### config.mk
export PLATFORM = ihp-sg13g2
export DESIGN_NAME = hazard_control_unit_flat
export DESIGN_NICKNAME = d
export VERILOG_FILES = /design/src/rtl/hazard_control_unit_if.sv /design/src/rtl/hazard_control_unit.sv /design/src/flat_wrapper.sv
export SDC_FILE = /design/constraint.sdc
export NUM_CORES = 1
export LEC_CHECK = 0
export BUFFER_PORTS_ARGS = -buffer_cell sg13g2_buf_2
export CELL_PAD_IN_SITES_DETAIL_PLACEMENT = 0
export CELL_PAD_IN_SITES_GLOBAL_PLACEMENT = 1
export CORE_ASPECT_RATIO = 0.7
export CORE_UTILIZATION = 40
export CTS_CLUSTER_DIAMETER = 200
export DETAILED_ROUTE_END_ITERATION = 6
export GPL_ROUTABILITY_DRIVEN = 0
export PLACE_DENSITY = 0.85
export REMOVE_ABC_BUFFERS = 1
export SLEW_MARGIN = 20
export SYNTH_ARGS = -nofsm -noshare
export SYNTH_HDL_FRONTEND = slang
export SYNTH_SLANG_ARGS = --single-unit
### constraint.sdc
create_clock -name clk -period 1.6 [get_ports clk]
set_clock_uncertainty 0.2 [all_clocks]
set_input_delay 0 -clock clk [delete_from_list [all_inputs] [get_ports clk]]
set_output_delay 0 -clock clk [all_outputs]
set_load 0.05 [all_outputs]
### src/rtl/hazard_control_unit_if.sv
// Hazard unit <-> F/D/E/W datapath bundle.
//   master : datapath side. Drives hazard sources and the multi-cycle handshake;
//            receives the forwarding selects and the stall/flush controls.
//   slave  : hazard_control_unit side.
// CNT_W must match the CNT_W of the hazard_control_unit instance.
interface hazard_control_unit_if #(parameter int CNT_W = 16);
  logic             RegWE_E_W, RegWE_W_W, RegWE_W_W2;
  logic [4:0]       A1_E, A2_E, A3_W, A4_W, A4_W2;
  logic [1:0]       PCSrcE;
  logic             mc_start_E, mc_done;
  logic [1:0]       fwdA_E, fwdB_E;
  logic             StallF, StallD, StallE, StallW;
  logic             FlushD, FlushE, FlushW;
  logic             mc_busy, mc_timeout;
  logic [CNT_W-1:0] stall_count;

  modport master (
    output RegWE_E_W, RegWE_W_W, RegWE_W_W2, A1_E, A2_E, A3_W, A4_W, A4_W2,
           PCSrcE, mc_start_E, mc_done,
    input  fwdA_E, fwdB_E, StallF, StallD, StallE, StallW, FlushD, FlushE, FlushW,
           mc_busy, mc_timeout, stall_count
  );

  modport slave (
    input  RegWE_E_W, RegWE_W_W, RegWE_W_W2, A1_E, A2_E, A3_W, A4_W, A4_W2,
           PCSrcE, mc_start_E, mc_done,
    output fwdA_E, fwdB_E, StallF, StallD, StallE, StallW, FlushD, FlushE, FlushW,
           mc_busy, mc_timeout, stall_count
  );
endinterface

### src/rtl/hazard_control_unit.sv
// Pipeline sequencer for the F/D/E/W core.
//   clk   : rising-edge clock
//   reset : asynchronous, active-low
//   hz    : slave side of hazard_control_unit_if
//     inputs  : hazard sources (write enables and addresses in W/W2, E operand
//               addresses), PCSrcE, mc_start_E/mc_done handshake
//     outputs : fwdA_E/fwdB_E (00 RF, 01 ALUResultW, 10 ReadData2),
//               Stall*/Flush*, mc_busy, sticky mc_timeout, saturating stall_count
// Hazard priority: reset > multi-cycle hold > load-use > branch.
module hazard_control_unit #(
  parameter int MC_TIMEOUT = 64,
  parameter int CNT_W      = 16
) (
  input  logic                  clk,
  input  logic                  reset,
  hazard_control_unit_if.slave  hz
);
  localparam int TW = $clog2(MC_TIMEOUT);

  typedef enum logic {RUN, MC_BUSY} state_t;

  state_t           state, state_nxt;
  logic [TW-1:0]    timer, timer_nxt;
  logic             ack, ack_nxt;
  logic             to_q, to_nxt;
  logic [CNT_W-1:0] cnt;
  logic             lu, mc_go, mc_hold, stall, br;

  // Forwarding, one selector per E operand. x0 never matches; W beats W2.
  logic [1:0][4:0] src;
  logic [1:0][1:0] fwd;
  assign src = {hz.A2_E, hz.A1_E};

  for (genvar i = 0; i < 2; i++) begin : g_fwd
    logic hit_w, hit_w2;
    assign hit_w  = hz.RegWE_E_W  && (hz.A3_W  == src[i]) && (src[i] != 5'd0);
    assign hit_w2 = hz.RegWE_W_W2 && (hz.A4_W2 == src[i]) && (src[i] != 5'd0);
    assign fwd[i] = hit_w ? 2'b01 : (hit_w2 ? 2'b10 : 2'b00);
  end

  // Load in W cannot forward this cycle: hold F/D/E one cycle, it comes
  // back via the W2 path next cycle.
  assign lu = hz.RegWE_W_W && (hz.A4_W != 5'd0) &&
              ((hz.A4_W == hz.A1_E) || (hz.A4_W == hz.A2_E));

  // ack masks the still-present mc_start_E of the instruction that just
  // finished (or aborted) so it is not launched a second time.
  assign mc_go = hz.mc_start_E && !ack;

  always_comb begin
    state_nxt = state;
    timer_nxt = timer;
    ack_nxt   = 1'b0;
    to_nxt    = to_q;
    mc_hold   = 1'b0;
    stall     = 1'b0;
    case (state)
      RUN: begin
        mc_hold = mc_go && !hz.mc_done && !lu;
        stall   = mc_hold || lu;
        if (mc_hold) begin
          state_nxt = MC_BUSY;
          timer_nxt = TW'(1);
        end
      end
      MC_BUSY: begin
        stall     = 1'b1;
        timer_nxt = timer + TW'(1);
        if (hz.mc_done) begin
          state_nxt = RUN;
          timer_nxt = '0;
          ack_nxt   = 1'b1;
        end else if (timer == TW'(MC_TIMEOUT - 1)) begin
          state_nxt = RUN;
          timer_nxt = '0;
          ack_nxt   = 1'b1;
          to_nxt    = 1'b1;
        end
      end
      default: state_nxt = RUN;
    endcase
  end

  // Branch flush only when nothing is holding E.
  assign br = (hz.PCSrcE != 2'b00) && !lu && (state == RUN) && !mc_hold;

  always_ff @(posedge clk or negedge reset) begin
    if (!reset) begin
      state <= RUN;
      timer <= '0;
      ack   <= 1'b0;
      to_q  <= 1'b0;
      cnt   <= '0;
    end else begin
      state <= state_nxt;
      timer <= timer_nxt;
      ack   <= ack_nxt;
      to_q  <= to_nxt;
      if (stall && (cnt != {CNT_W{1'b1}})) cnt <= cnt + CNT_W'(1);
    end
  end

  // Combinational outputs are gated low for the whole time reset is held.
  assign hz.fwdA_E      = reset ? fwd[0] : 2'b00;
  assign hz.fwdB_E      = reset ? fwd[1] : 2'b00;
  assign hz.StallF      = reset && stall;
  assign hz.StallD      = reset && stall;
  assign hz.StallE      = reset && stall;
  assign hz.StallW      = 1'b0;
  assign hz.FlushW      = reset && stall;
  assign hz.FlushD      = reset && br;
  assign hz.FlushE      = reset && br;
  assign hz.mc_busy     = reset && (state == MC_BUSY);
  assign hz.mc_timeout  = to_q;
  assign hz.stall_count = cnt;
endmodule

### src/flat_wrapper.sv
// flat-port wrapper written by rule: the top's interface ports become plain ports
module hazard_control_unit_flat 
#(
  parameter int MC_TIMEOUT = 64,
  parameter int CNT_W      = 16
)
  (clk, reset, hz_RegWE_E_W, hz_RegWE_W_W, hz_RegWE_W_W2, hz_A1_E, hz_A2_E, hz_A3_W, hz_A4_W, hz_A4_W2, hz_PCSrcE, hz_mc_start_E, hz_mc_done, hz_fwdA_E, hz_fwdB_E, hz_StallF, hz_StallD, hz_StallE, hz_StallW, hz_FlushD, hz_FlushE, hz_FlushW, hz_mc_busy, hz_mc_timeout, hz_stall_count);
  hazard_control_unit_if #(.CNT_W(CNT_W)) hz_i ();
  input  logic clk;
  input  logic reset;
  input wire logic [$bits(hz_i.RegWE_E_W)-1:0] hz_RegWE_E_W;
  input wire logic [$bits(hz_i.RegWE_W_W)-1:0] hz_RegWE_W_W;
  input wire logic [$bits(hz_i.RegWE_W_W2)-1:0] hz_RegWE_W_W2;
  input wire logic [$bits(hz_i.A1_E)-1:0] hz_A1_E;
  input wire logic [$bits(hz_i.A2_E)-1:0] hz_A2_E;
  input wire logic [$bits(hz_i.A3_W)-1:0] hz_A3_W;
  input wire logic [$bits(hz_i.A4_W)-1:0] hz_A4_W;
  input wire logic [$bits(hz_i.A4_W2)-1:0] hz_A4_W2;
  input wire logic [$bits(hz_i.PCSrcE)-1:0] hz_PCSrcE;
  input wire logic [$bits(hz_i.mc_start_E)-1:0] hz_mc_start_E;
  input wire logic [$bits(hz_i.mc_done)-1:0] hz_mc_done;
  output wire logic [$bits(hz_i.fwdA_E)-1:0] hz_fwdA_E;
  output wire logic [$bits(hz_i.fwdB_E)-1:0] hz_fwdB_E;
  output wire logic [$bits(hz_i.StallF)-1:0] hz_StallF;
  output wire logic [$bits(hz_i.StallD)-1:0] hz_StallD;
  output wire logic [$bits(hz_i.StallE)-1:0] hz_StallE;
  output wire logic [$bits(hz_i.StallW)-1:0] hz_StallW;
  output wire logic [$bits(hz_i.FlushD)-1:0] hz_FlushD;
  output wire logic [$bits(hz_i.FlushE)-1:0] hz_FlushE;
  output wire logic [$bits(hz_i.FlushW)-1:0] hz_FlushW;
  output wire logic [$bits(hz_i.mc_busy)-1:0] hz_mc_busy;
  output wire logic [$bits(hz_i.mc_timeout)-1:0] hz_mc_timeout;
  output wire logic [$bits(hz_i.stall_count)-1:0] hz_stall_count;
  assign hz_i.RegWE_E_W = hz_RegWE_E_W;
  assign hz_i.RegWE_W_W = hz_RegWE_W_W;
  assign hz_i.RegWE_W_W2 = hz_RegWE_W_W2;
  assign hz_i.A1_E = hz_A1_E;
  assign hz_i.A2_E = hz_A2_E;
  assign hz_i.A3_W = hz_A3_W;
  assign hz_i.A4_W = hz_A4_W;
  assign hz_i.A4_W2 = hz_A4_W2;
  assign hz_i.PCSrcE = hz_PCSrcE;
  assign hz_i.mc_start_E = hz_mc_start_E;
  assign hz_i.mc_done = hz_mc_done;
  assign hz_fwdA_E = hz_i.fwdA_E;
  assign hz_fwdB_E = hz_i.fwdB_E;
  assign hz_StallF = hz_i.StallF;
  assign hz_StallD = hz_i.StallD;
  assign hz_StallE = hz_i.StallE;
  assign hz_StallW = hz_i.StallW;
  assign hz_FlushD = hz_i.FlushD;
  assign hz_FlushE = hz_i.FlushE;
  assign hz_FlushW = hz_i.FlushW;
  assign hz_mc_busy = hz_i.mc_busy;
  assign hz_mc_timeout = hz_i.mc_timeout;
  assign hz_stall_count = hz_i.stall_count;
  hazard_control_unit #(.MC_TIMEOUT(MC_TIMEOUT), .CNT_W(CNT_W)) u_core (.clk(clk), .reset(reset), .hz(hz_i));
endmodule
==> flow_summary.yaml, run 1 <==
flow_run:
  cap_violations: 0
sta:
  tightest_slew_ns: 0.221
  whs_ns: -0.00329
  slew_violations: 0
  period_minus_slack_ns: 1.51
  max_freq_mhz: 664
  hold_viol: 1
  setup_violations: 0
  drv_fanout: 0
  relSlewSlack_pct: 91.2
  period_share_pct: 94.1
  rsz0062_at_grt: "false"
placed_design:
  placed_cells: 256
  dpl.hpwl_mm: 5.27
  post_dp_cell_area_um2: 3560
  io_buffers: 61
synthesis:
  yosysWarnings: 1
  syn_area_um2: 3000
  synth-seq-area-share_pct: 40.9
  ys_types: 31
  syn_inst: 190
  avgSynthCellArea_um2: 15.8
  ys_ff_latch: 25
clock_network:
  insertion_delay_ns: 0.19
  htree_levels: 2
  cts_sinks: 25
  cts_tree: "built"
  cts_root_buffer: "buf_4"
  cts_resized: 0
  cts_max_path_buffers: 2
  cts_buffers: 5
  clkTransAtPathRegs_ns: 0.05
global_route:
  antenna_found_initial: 0
  grt_overflow: 0
  grt_pass1_vias: 1683
  grt_pass1_wl_mm: 10.1
  gr-usage-all-layers_pct: 5.92
  grt_max_degree: 9
critical_path:
  startpoint_type: "flop"
  cp.required_ns: 1.48
  crit_path_end_kind: "flop"
  cp_max_fo: 4
  worstPathArrival_ns: 1.38
  crit_type: "flop to flop"
floorplan:
  tapCellCount: 0
  initial_core_util_pct: 42.7
  die_area_um2: 14900
  num_rows: 18
  die_h_um: 107
  ioPinCount: 63
  chipWidth_um: 138
  core_um2: 7020
cells_and_area:
  areaGrowthSynthToFinish_pct: 24.0
  nNetsFinal: 302
  stdcell_area_um2: 3720
  drive_gt1_share_pct: 26.8
  nFillCells: 419
  insertedDiodeCount: 0
  fin_cells: 269
  seq_area_um2: 1220
  multiInputGateArea_um2: 1610
power:
  pwr-share-comb_pct: 28.8
  p_int_w: 0.00128
  leakagePower_nw: 224
  seqPwrFrac_pct: 57.0
  ir_worst_vdd_v: 0.00373
  p_clk_share_pct: 14.1
  power.density_nw_per_um2: 485
  switching_share_pct: 28.8
  p_sw_w: 0.000519
routing:
  drc: 0
  wl_metal3_mm: 3.36
  vias: 1481
  wl_metal2_mm: 2.93
  wl_metal4_um: 16
  post_drt_wl_per_cell_um: 23.4
  wl_mm: 6.31
  postRouteAntennaNets: 0
  drtIter0Drc: 47
  via_per_inst: 5.51
  drtPass1Iterations: 4
outcome:
  failed_checks: "negative hold slack"
  status: "finished with violations"
min_path:
  hp-class: "input port to flop"
-- cell families after synthesis --
kind of cell / synth area share [%]
flops: 40.9
buf+inv: 5.02
mux: 1.21
xor+xnor: 19.9
compound gates: 8.05
simple gates: 24.8
other cells: 0.242
-- Yosys cell counts --
cell type,count,area [um2]
a21o_1,5,63.5
a21oi_1,4,36.3
a22oi_1,3,32.5
and2_1,8,72.6
and2_2,1,10.9
and3_1,3,38.1
and4_1,3,43.5
and4_2,1,16.3
buf_1,6,43.5
buf_2,1,9.07
buf_4,1,14.5
buf_8,1,23.6
dfrbpq_1,25,1220
inv_1,11,59.9
mux2_1,2,36.3
nand2_1,8,58.1
nand2_2,1,10.9
nand2b_1,4,36.3
nand3_1,13,118
nand3b_1,1,12.7
nand4_1,7,76.2
nor2_1,8,58.1
nor2b_1,6,54.4
nor2b_2,1,12.7
nor3_1,6,54.4
nor4_1,5,54.4
o21ai_1,12,109
or4_1,1,14.5
tielo,1,7.26
xnor2_1,27,392
xor2_1,14,203
-- stage by stage --
step	power [W]	worst slack, ns	hold WS (ns)	utilization [%]	TNS, ns
6_report	0.00180	0.0944	-0.00329	52.9	0
5_1_grt	0.00188	0.00440	0.0445	52.9	0
4_1_cts	0.00181	0.0365	0.00624	52.7	0
3_5_place_dp	0.00156	0.111	0.0182	50.7	0
3_3_place_gp	0.00155	0.137	0.0267	50.7	0
2_1_floorplan	0.00136	-0.0955	-0.103	-	-0.448
-- flip-flops by register name, summed over array words and instances, names as in the netlist --
| register | cells |
|---|---|
| u_core.ack | 1 |
| u_core.state | 1 |
| u_core.timer | 6 |
| u_core.hz.mc_timeout | 1 |
| u_core.hz.stall_count | 16 |
-- cells in the final DEF (no fill, tap or decap), types with 2 or more instances in the layout --
| master | netlist | layout |
|---|---|---|
| buf_2 | 1 | 63 |
| mux2_1 | 2 | 2 |
| nor2_1 | 8 | 8 |
| inv_1 | 11 | 14 |
| a22oi_1 | 3 | 3 |
| xnor2_1 | 27 | 27 |
| and2_1 | 8 | 8 |
| nor2b_1 | 6 | 6 |
| nand2_1 | 8 | 8 |
| o21ai_1 | 12 | 12 |
| dlygate4sd3_1 | 0 | 3 |
| xor2_1 | 14 | 14 |
| a21oi_1 | 4 | 4 |
| and4_1 | 3 | 3 |
| nand2b_1 | 4 | 4 |
| nor3_1 | 6 | 6 |
| nor4_1 | 5 | 5 |
| and3_1 | 3 | 3 |
| buf_1 | 6 | 14 |
| nand3_1 | 13 | 13 |
| a21o_1 | 5 | 5 |
| buf_4 | 1 | 5 |
| dfrbpq_1 | 25 | 25 |
| nand4_1 | 7 | 7 |
-- layout make-up --
| class | instances | area share, % |
|---|---|---|
| tie cells | 1 | 0.195 |
| flip-flops and latches | 25 | 32.9 |
| clock buffers | 5 | 1.95 |
| clock inverters | 3 | 0.439 |
| inverters | 11 | 1.61 |
| multi-input cells | 144 | 43.4 |
| repair buffers | 80 | 19.4 |
-- power by group through the flow --
stage | sequential, W | clock [W] | combinational, W
2_1_floorplan | 0.00117 | 0 | 0.000189
3_3_place_gp | 0.00104 | 0 | 0.000515
3_5_place_dp | 0.00104 | 0 | 0.000516
4_1_cts | 0.00103 | 0.000261 | 0.000524
5_1_grt | 0.00104 | 0.000283 | 0.000563
6_report | 0.00103 | 0.000255 | 0.000520
-- critical path, cell delays in order (launching register included) --
cell and delay (ns):
dfrbpq_1 0.22, and4_1 0.19, and2_2 0.12, and4_1 0.20
buf_1 0.13, nand4_1 0.17, mux2_1 0.16
-- worst paths after layout --
kind                       slack (ns)  cells past startpoint                   endpoint                 startpoint
max                              0.09                      6  u_core.hz.stall_count[14]   u_core.hz.stall_count[1]
min                            -0.003                      5   u_core.hz.stall_count[5]               hz_RegWE_W_W
max reg2reg                      0.09                      6  u_core.hz.stall_count[14]   u_core.hz.stall_count[1]
min reg2reg                      0.10                      1  u_core.hz.stall_count[12]  u_core.hz.stall_count[12]
max in group asynchronous        0.90                      3                 u_core.ack                      reset
min in group asynchronous        0.03                      2   u_core.hz.stall_count[3]                      reset
-- what timing repair did --
| item | CTS | global route |
|---|---|---|
| endpoints found under the hold margin | 4 | 0 |
| endpoints found under the setup margin | 0 | 5 |
| hold buffers | 3 | 0 |
| setup buffers | 0 | 2 |
-- routing by layer --
layer | GRT usage (%) | up-vias | share of wire (%)
Metal5 | 0 | - | 0
Metal4 | 0 | 0 | 0.25
Metal3 | 11.2 | 6 | 53
Metal2 | 12.6 | 655 | 47
Metal1 | - | 820 | -
(Power assumes the default switching activity.)
==> inputs of run 2 (changes only) <==
- GPL_TIMING_DRIVEN: default -> 0
==> run 2 against run 1 <==
Effect of this change: first-iteration DRC count increased by 23%; combinational power decreased by 2%; design area increased by 1.7%; the run now ends clean; critical endpoint is now u_core.state; sequential share of layout area decreased by 0.55 points.
==> flow_summary.yaml, run 2 (same netlist as run 1, synthesis figures left out) <==
sta:
  setup_violations: 0
  relSlewSlack_pct: 90.5
  tightest_slew_ns: 0.238
  slew_violations: 0
  period_minus_slack_ns: 1.51
  drv_fanout: 0
  period_share_pct: 94.6
  hold_viol: 0
  timing.setup.tns_ns: 0
  max_freq_mhz: 660
  layout_setup_ws_ns: 0.0856
power:
  p_clk_share_pct: 14.5
  p_sw_w: 0.000522
  power.density_nw_per_um2: 478
  ir_worst_vdd_v: 0.00901
  pwr-share-comb_pct: 28.3
  seqPwrFrac_pct: 57.1
  leakagePower_nw: 220
  switching_share_pct: 28.9
  p_int_w: 0.00128
critical_path:
  crit_buf_inv: 1
  crit_chain: "nand3_1 > nor2_2 > nand3_1 > nor2b_1 > dlygate4sd3_1 > nand2_1 > o21ai_1"
  crit_type: "flop to flop"
  slowest_delay_ns: 0.41
  worst_path_max_delay_cell: "dlygate4sd3_1"
  r2r-start: "u_core.timer[1]"
  crit_top_cell: "nand3_1"
  startpoint_type: "flop"
  crit_family: "simple AND/OR/NAND/NOR gates"
  cp.required_ns: 1.48
  crit_path_end_kind: "flop"
  cp_max_fo: 5
  worstPathArrival_ns: 1.39
  crit_path_start: "u_core.timer[1]"
clock_network:
  cts_buffers: 5
  cts_root_buffer: "buf_4"
  clkTransAtPathRegs_ns: 0.05
  cts_sinks: 25
  htree_levels: 2
  insertion_delay_ns: 0.20
  cts_tree: "built"
  cts_max_path_buffers: 2
placed_design:
  io_buffers: 61
  dpl.hpwl_mm: 5.03
  dp_slack_ns: 0.0239
  post_dp_cell_area_um2: 3520
routing:
  via_per_inst: 5.53
  drtIter0Drc: 58
  postRouteAntennaNets: 0
  wl_mm: 6.38
  wl_metal2_mm: 3.01
  drtPass1Iterations: 4
  drc: 0
  wl_metal3_mm: 3.26
  vias: 1510
  wl_metal4_um: 113
  post_drt_wl_per_cell_um: 23.4
cells_and_area:
  nFillCells: 419
  drive_gt1_share_pct: 28.2
  nNetsFinal: 306
  insertedDiodeCount: 0
  mostFrequentLayoutCells: "buf_2 (65), xnor2_1 (27), dfrbpq_1 (25)"
  fin_util_pct: 53.9
  final_common_cell: "buf_2"
  areaGrowthSynthToFinish_pct: 26.2
  seq_area_um2: 1220
  multiInputGateArea_um2: 1630
  stdcell_area_um2: 3780
  largest_register_ffs: 16
global_route:
  antenna_found_initial: 0
  gr-usage-all-layers_pct: 5.92
  grt_max_degree: 9
  grt_overflow: 0
  grt_pass1_wl_mm: 9.75
  grt_pass1_vias: 1606
min_path:
  hp-class: "input port to flop"
  min_from: "hz_A4_W[4]"
flow_run:
  cap_violations: 0
floorplan:
  die_h_um: 107
  ioPinCount: 63
  num_rows: 18
  tapCellCount: 0
  chipWidth_um: 138
  core_um2: 7020
  initial_core_util_pct: 42.7
  die_area_um2: 14900
outcome:
  status: "finished, final reports clean"
## run 2: cell count changes in the layout (fill, tap and decap cells not counted), sizes merged
cell / change
buf: +2
dlygate4sd3: +2
## run 2: path summary, 6_finish.rpt
check / slack (ns) / depth (start not counted) / endpoint
setup / recovery: 0.09 / 7 / u_core.state
hold / removal: 0.04 / 4 / u_core.state
setup reg to reg: 0.09 / 7 / u_core.state
hold reg to reg: 0.07 / 1 / u_core.ack
max in group asynchronous: 0.38 / 5 / u_core.hz.stall_count[10]
min in group asynchronous: 0.27 / 3 / u_core.hz.stall_count[13]
## run 2: area by class of cell
type                       count  area share (%)
sequential                    25            32.4
clock buffer                   5            1.92
clock inverter                 3           0.432
tie                            1           0.192
inverter                      11            1.58
timing repair buffer          84            20.4
multi-input combinational    144            43.0
## run 2: tightest hold or removal path, stage by stage
cell	delay [ns]
buf_2	0.07
o21ai_1	0.10
o21ai_1	0.17
o21ai_1	0.06
## run 2: through the flow
stage / cells / hold WS, ns / total power [W]
final: 273 / 0.0431 / 0.00181
after CTS: 263 / 0.0378 / 0.00181
after floorplan: 181 / -0.103 / 0.00136
after global routing: 273 / 0.0741 / 0.00189
after detailed placement: 250 / 0.0295 / 0.00155
after global placement: 242 / 0.0259 / 0.00153
## run 2: timing repair
| item | in CTS | in global routing |
|---|---|---|
| gates resized for setup | 1 | 5 |
| hold buffers | 5 | 0 |
| setup buffers | 0 | 10 |
| hold endpoints to repair | 10 | 0 |
| pin swaps | 0 | 2 |
| endpoints found under the setup margin | 1 | 20 |
## run 2: per-layer routing
metal | vias up | global-route usage, % | part of all wire, %
Metal1 | 828 | - | -
Metal2 | 658 | 12.6 | 47
Metal3 | 24 | 11.2 | 51
Metal4 | 0 | 0 | 1.8
Metal5 | - | 0 | 0
## run 2: power by group through the flow
stage	Sequential [W]	Clock (W)	Combinational, W
after floorplan	0.00117	0	0.000189
after global placement	0.00105	0	0.000483
after detailed placement	0.00105	0	0.000500
after CTS	0.00103	0.000269	0.000510
after global routing	0.00104	0.000296	0.000550
final	0.00103	0.000263	0.000512
==> inputs of run 3 (changes only) <==
- BUFFER_PORTS_ARGS: -buffer_cell sg13g2_buf_2 -> default
- CORE_UTILIZATION: 40 -> 45
- DONT_BUFFER_PORTS: default -> 1
- PLACE_DENSITY: 0.85 -> 0.8
- RECOVER_POWER: default -> 100
==> run 3 against run 2 <==
Effect of this change: cell count down 19%; the flow now finishes with violations (negative setup slack); wire length increased by 4.5%; design area shrank 11%; combinational power is 47% lower; die area shrank 8.0%; count of clock-buffer cells in the layout did not move; clock power is essentially flat; first-iteration DRC count up 59%; non-clock buffer count shrank 52.
==> flow_summary.yaml, run 3 (same netlist as run 1, synthesis figures left out) <==
critical_path:
  cp_max_fo: 4
  crit_type: "flop to flop"
  crit_path_start: "u_core.hz.stall_count[1]"
  worstPathArrival_ns: 1.48
  cp.required_ns: 1.47
  worst_r2r_path_depth: 6
  r2r-start: "u_core.hz.stall_count[1]"
  crit_path_end_kind: "flop"
  startpoint_type: "flop"
clock_network:
  clkTransAtPathRegs_ns: 0.05
  cts_tree: "built"
  cts_max_path_buffers: 2
  insertion_delay_ns: 0.20
  cts_root_buffer: "buf_4"
  cts_sinks: 25
  cts_buffers: 5
  htree_levels: 2
outcome:
  status: "finished with violations"
  failed_checks: "negative setup slack"
cells_and_area:
  seq_area_um2: 1240
  drive_gt1_share_pct: 10.4
  multiInputGateArea_um2: 1630
  nFillCells: 357
  mostFrequentLayoutCells: "xnor2_1 (27), buf_1 (20), dfrbpq_1 (19), xor2_1 (14), inv_1 (14)"
  largest_register_ffs: 16
  areaGrowthSynthToFinish_pct: 11.7
  insertedDiodeCount: 0
  nNetsFinal: 254
  final_common_cell: "xnor2_1"
sta:
  rsz0062_at_grt: "true"
  layout_setup_ws_ns: -0.00887
  drv_fanout: 0
  timing.setup.tns_ns: -0.00887
  period_minus_slack_ns: 1.61
  period_share_pct: 101
  setup_violations: 1
  relSlewSlack_pct: 61.7
  max_freq_mhz: 622
  tightest_slew_ns: 0.960
  hold_viol: 0
  whs_ns: 0.00788
  slew_violations: 0
floorplan:
  chipWidth_um: 133
  tapCellCount: 0
  core_um2: 6230
  num_rows: 17
  initial_core_util_pct: 48.1
  ioPinCount: 63
  die_h_um: 103
  die_area_um2: 13700
routing:
  drtPass1Iterations: 4
  vias: 1448
  drtIter0Drc: 92
  wl_mm: 6.67
  post_drt_wl_per_cell_um: 30.2
  via_per_inst: 6.55
  drc: 0
  postRouteAntennaNets: 0
min_path:
  hp-class: "input port to primary output"
  hold_depth: 2
  min_from: "reset"
placed_design:
  io_buffers: 0
  dpl.hpwl_mm: 4.86
global_route:
  grt_pass1_wl_mm: 10.3
  antenna_found_initial: 0
  grt_overflow: 0
  grt_pass1_vias: 1465
  grt_max_degree: 27
  gr-usage-all-layers_pct: 6.85
power:
  leakagePower_nw: 195
  ir_worst_vdd_v: 0.00195
  power.density_nw_per_um2: 517
flow_run:
  cap_violations: 0
-- run 3: cell types whose count changed in the layout (fill, tap and decap cells not counted), moves of 4 or more --
cell,change
dfrbpq_2,+6
dlygate4sd3_1,+4
buf_2,-63
buf_1,+6
dfrbpq_1,-6
-- run 3: routing by layer --
layer	GRT usage [%]	routed length, um
Metal4	0.0693	166
Metal3	11.3	3160
Metal2	16.7	3340
Metal5	0	4
-- run 3: cell type report --
type	instances	area share, %
Sequential cell	25	36.9
Multi-Input combinational cell	144	48.8
Clock buffer	5	2.17
Timing Repair Buffer	32	9.70
Tie cell	1	0.217
Inverter	11	1.79
Clock inverter	3	0.488
-- run 3: final timing paths --
path / end / slack [ns]
min: hz_fwdA_E[1] / 0.008
min in group asynchronous: u_core.hz.stall_count[9] / 0.22
max in group asynchronous: u_core.hz.stall_count[14] / 0.44
max reg2reg: u_core.hz.stall_count[12] / -0.009
min reg2reg: u_core.ack / 0.08
max: u_core.hz.stall_count[12] / -0.009
-- run 3: per-stage QoR --
step                setup WS, ns  area [um2]  power (W)  instances  util (%)
finish                  -0.00887        3350    0.00173        221      53.8
floorplan                -0.0955        2910    0.00136        181         -
global placement          -0.400        2910    0.00141        181      46.7
CTS                      0.00152        3270    0.00173        211      52.4
detailed placement        -0.197        2930    0.00143        184      47.0
global route             -0.0546        3350    0.00180        221      53.8
-- run 3: critical path, stage by stage (launching register included) --
cell      delay (ns)
dfrbpq_2        0.28
and4_1          0.21
and2_2          0.12
and4_2          0.19
nor2b_2         0.14
nand4_1         0.18
xnor2_1         0.15
-- run 3: where the power goes --
| part | total (W) | internal [W] | switching, W |
|---|---|---|---|
| Sequential | 0.00119 | 0.000982 | 0.000213 |
| Combinational | 0.000272 | 0.000129 | 0.000142 |
| Clock | 0.000266 | 0.000121 | 0.000144 |
| Total | 0.00173 | 0.00123 | 0.000500 |
-- run 3: what timing repair did --
action | CTS | global route
gates resized for setup | 10 | 3
hold endpoints to repair | 37 | 0
pin swaps | 1 | 7
setup buffers | 9 | 7
endpoints found under the setup margin | 22 | 26
hold buffers | 10 | 0
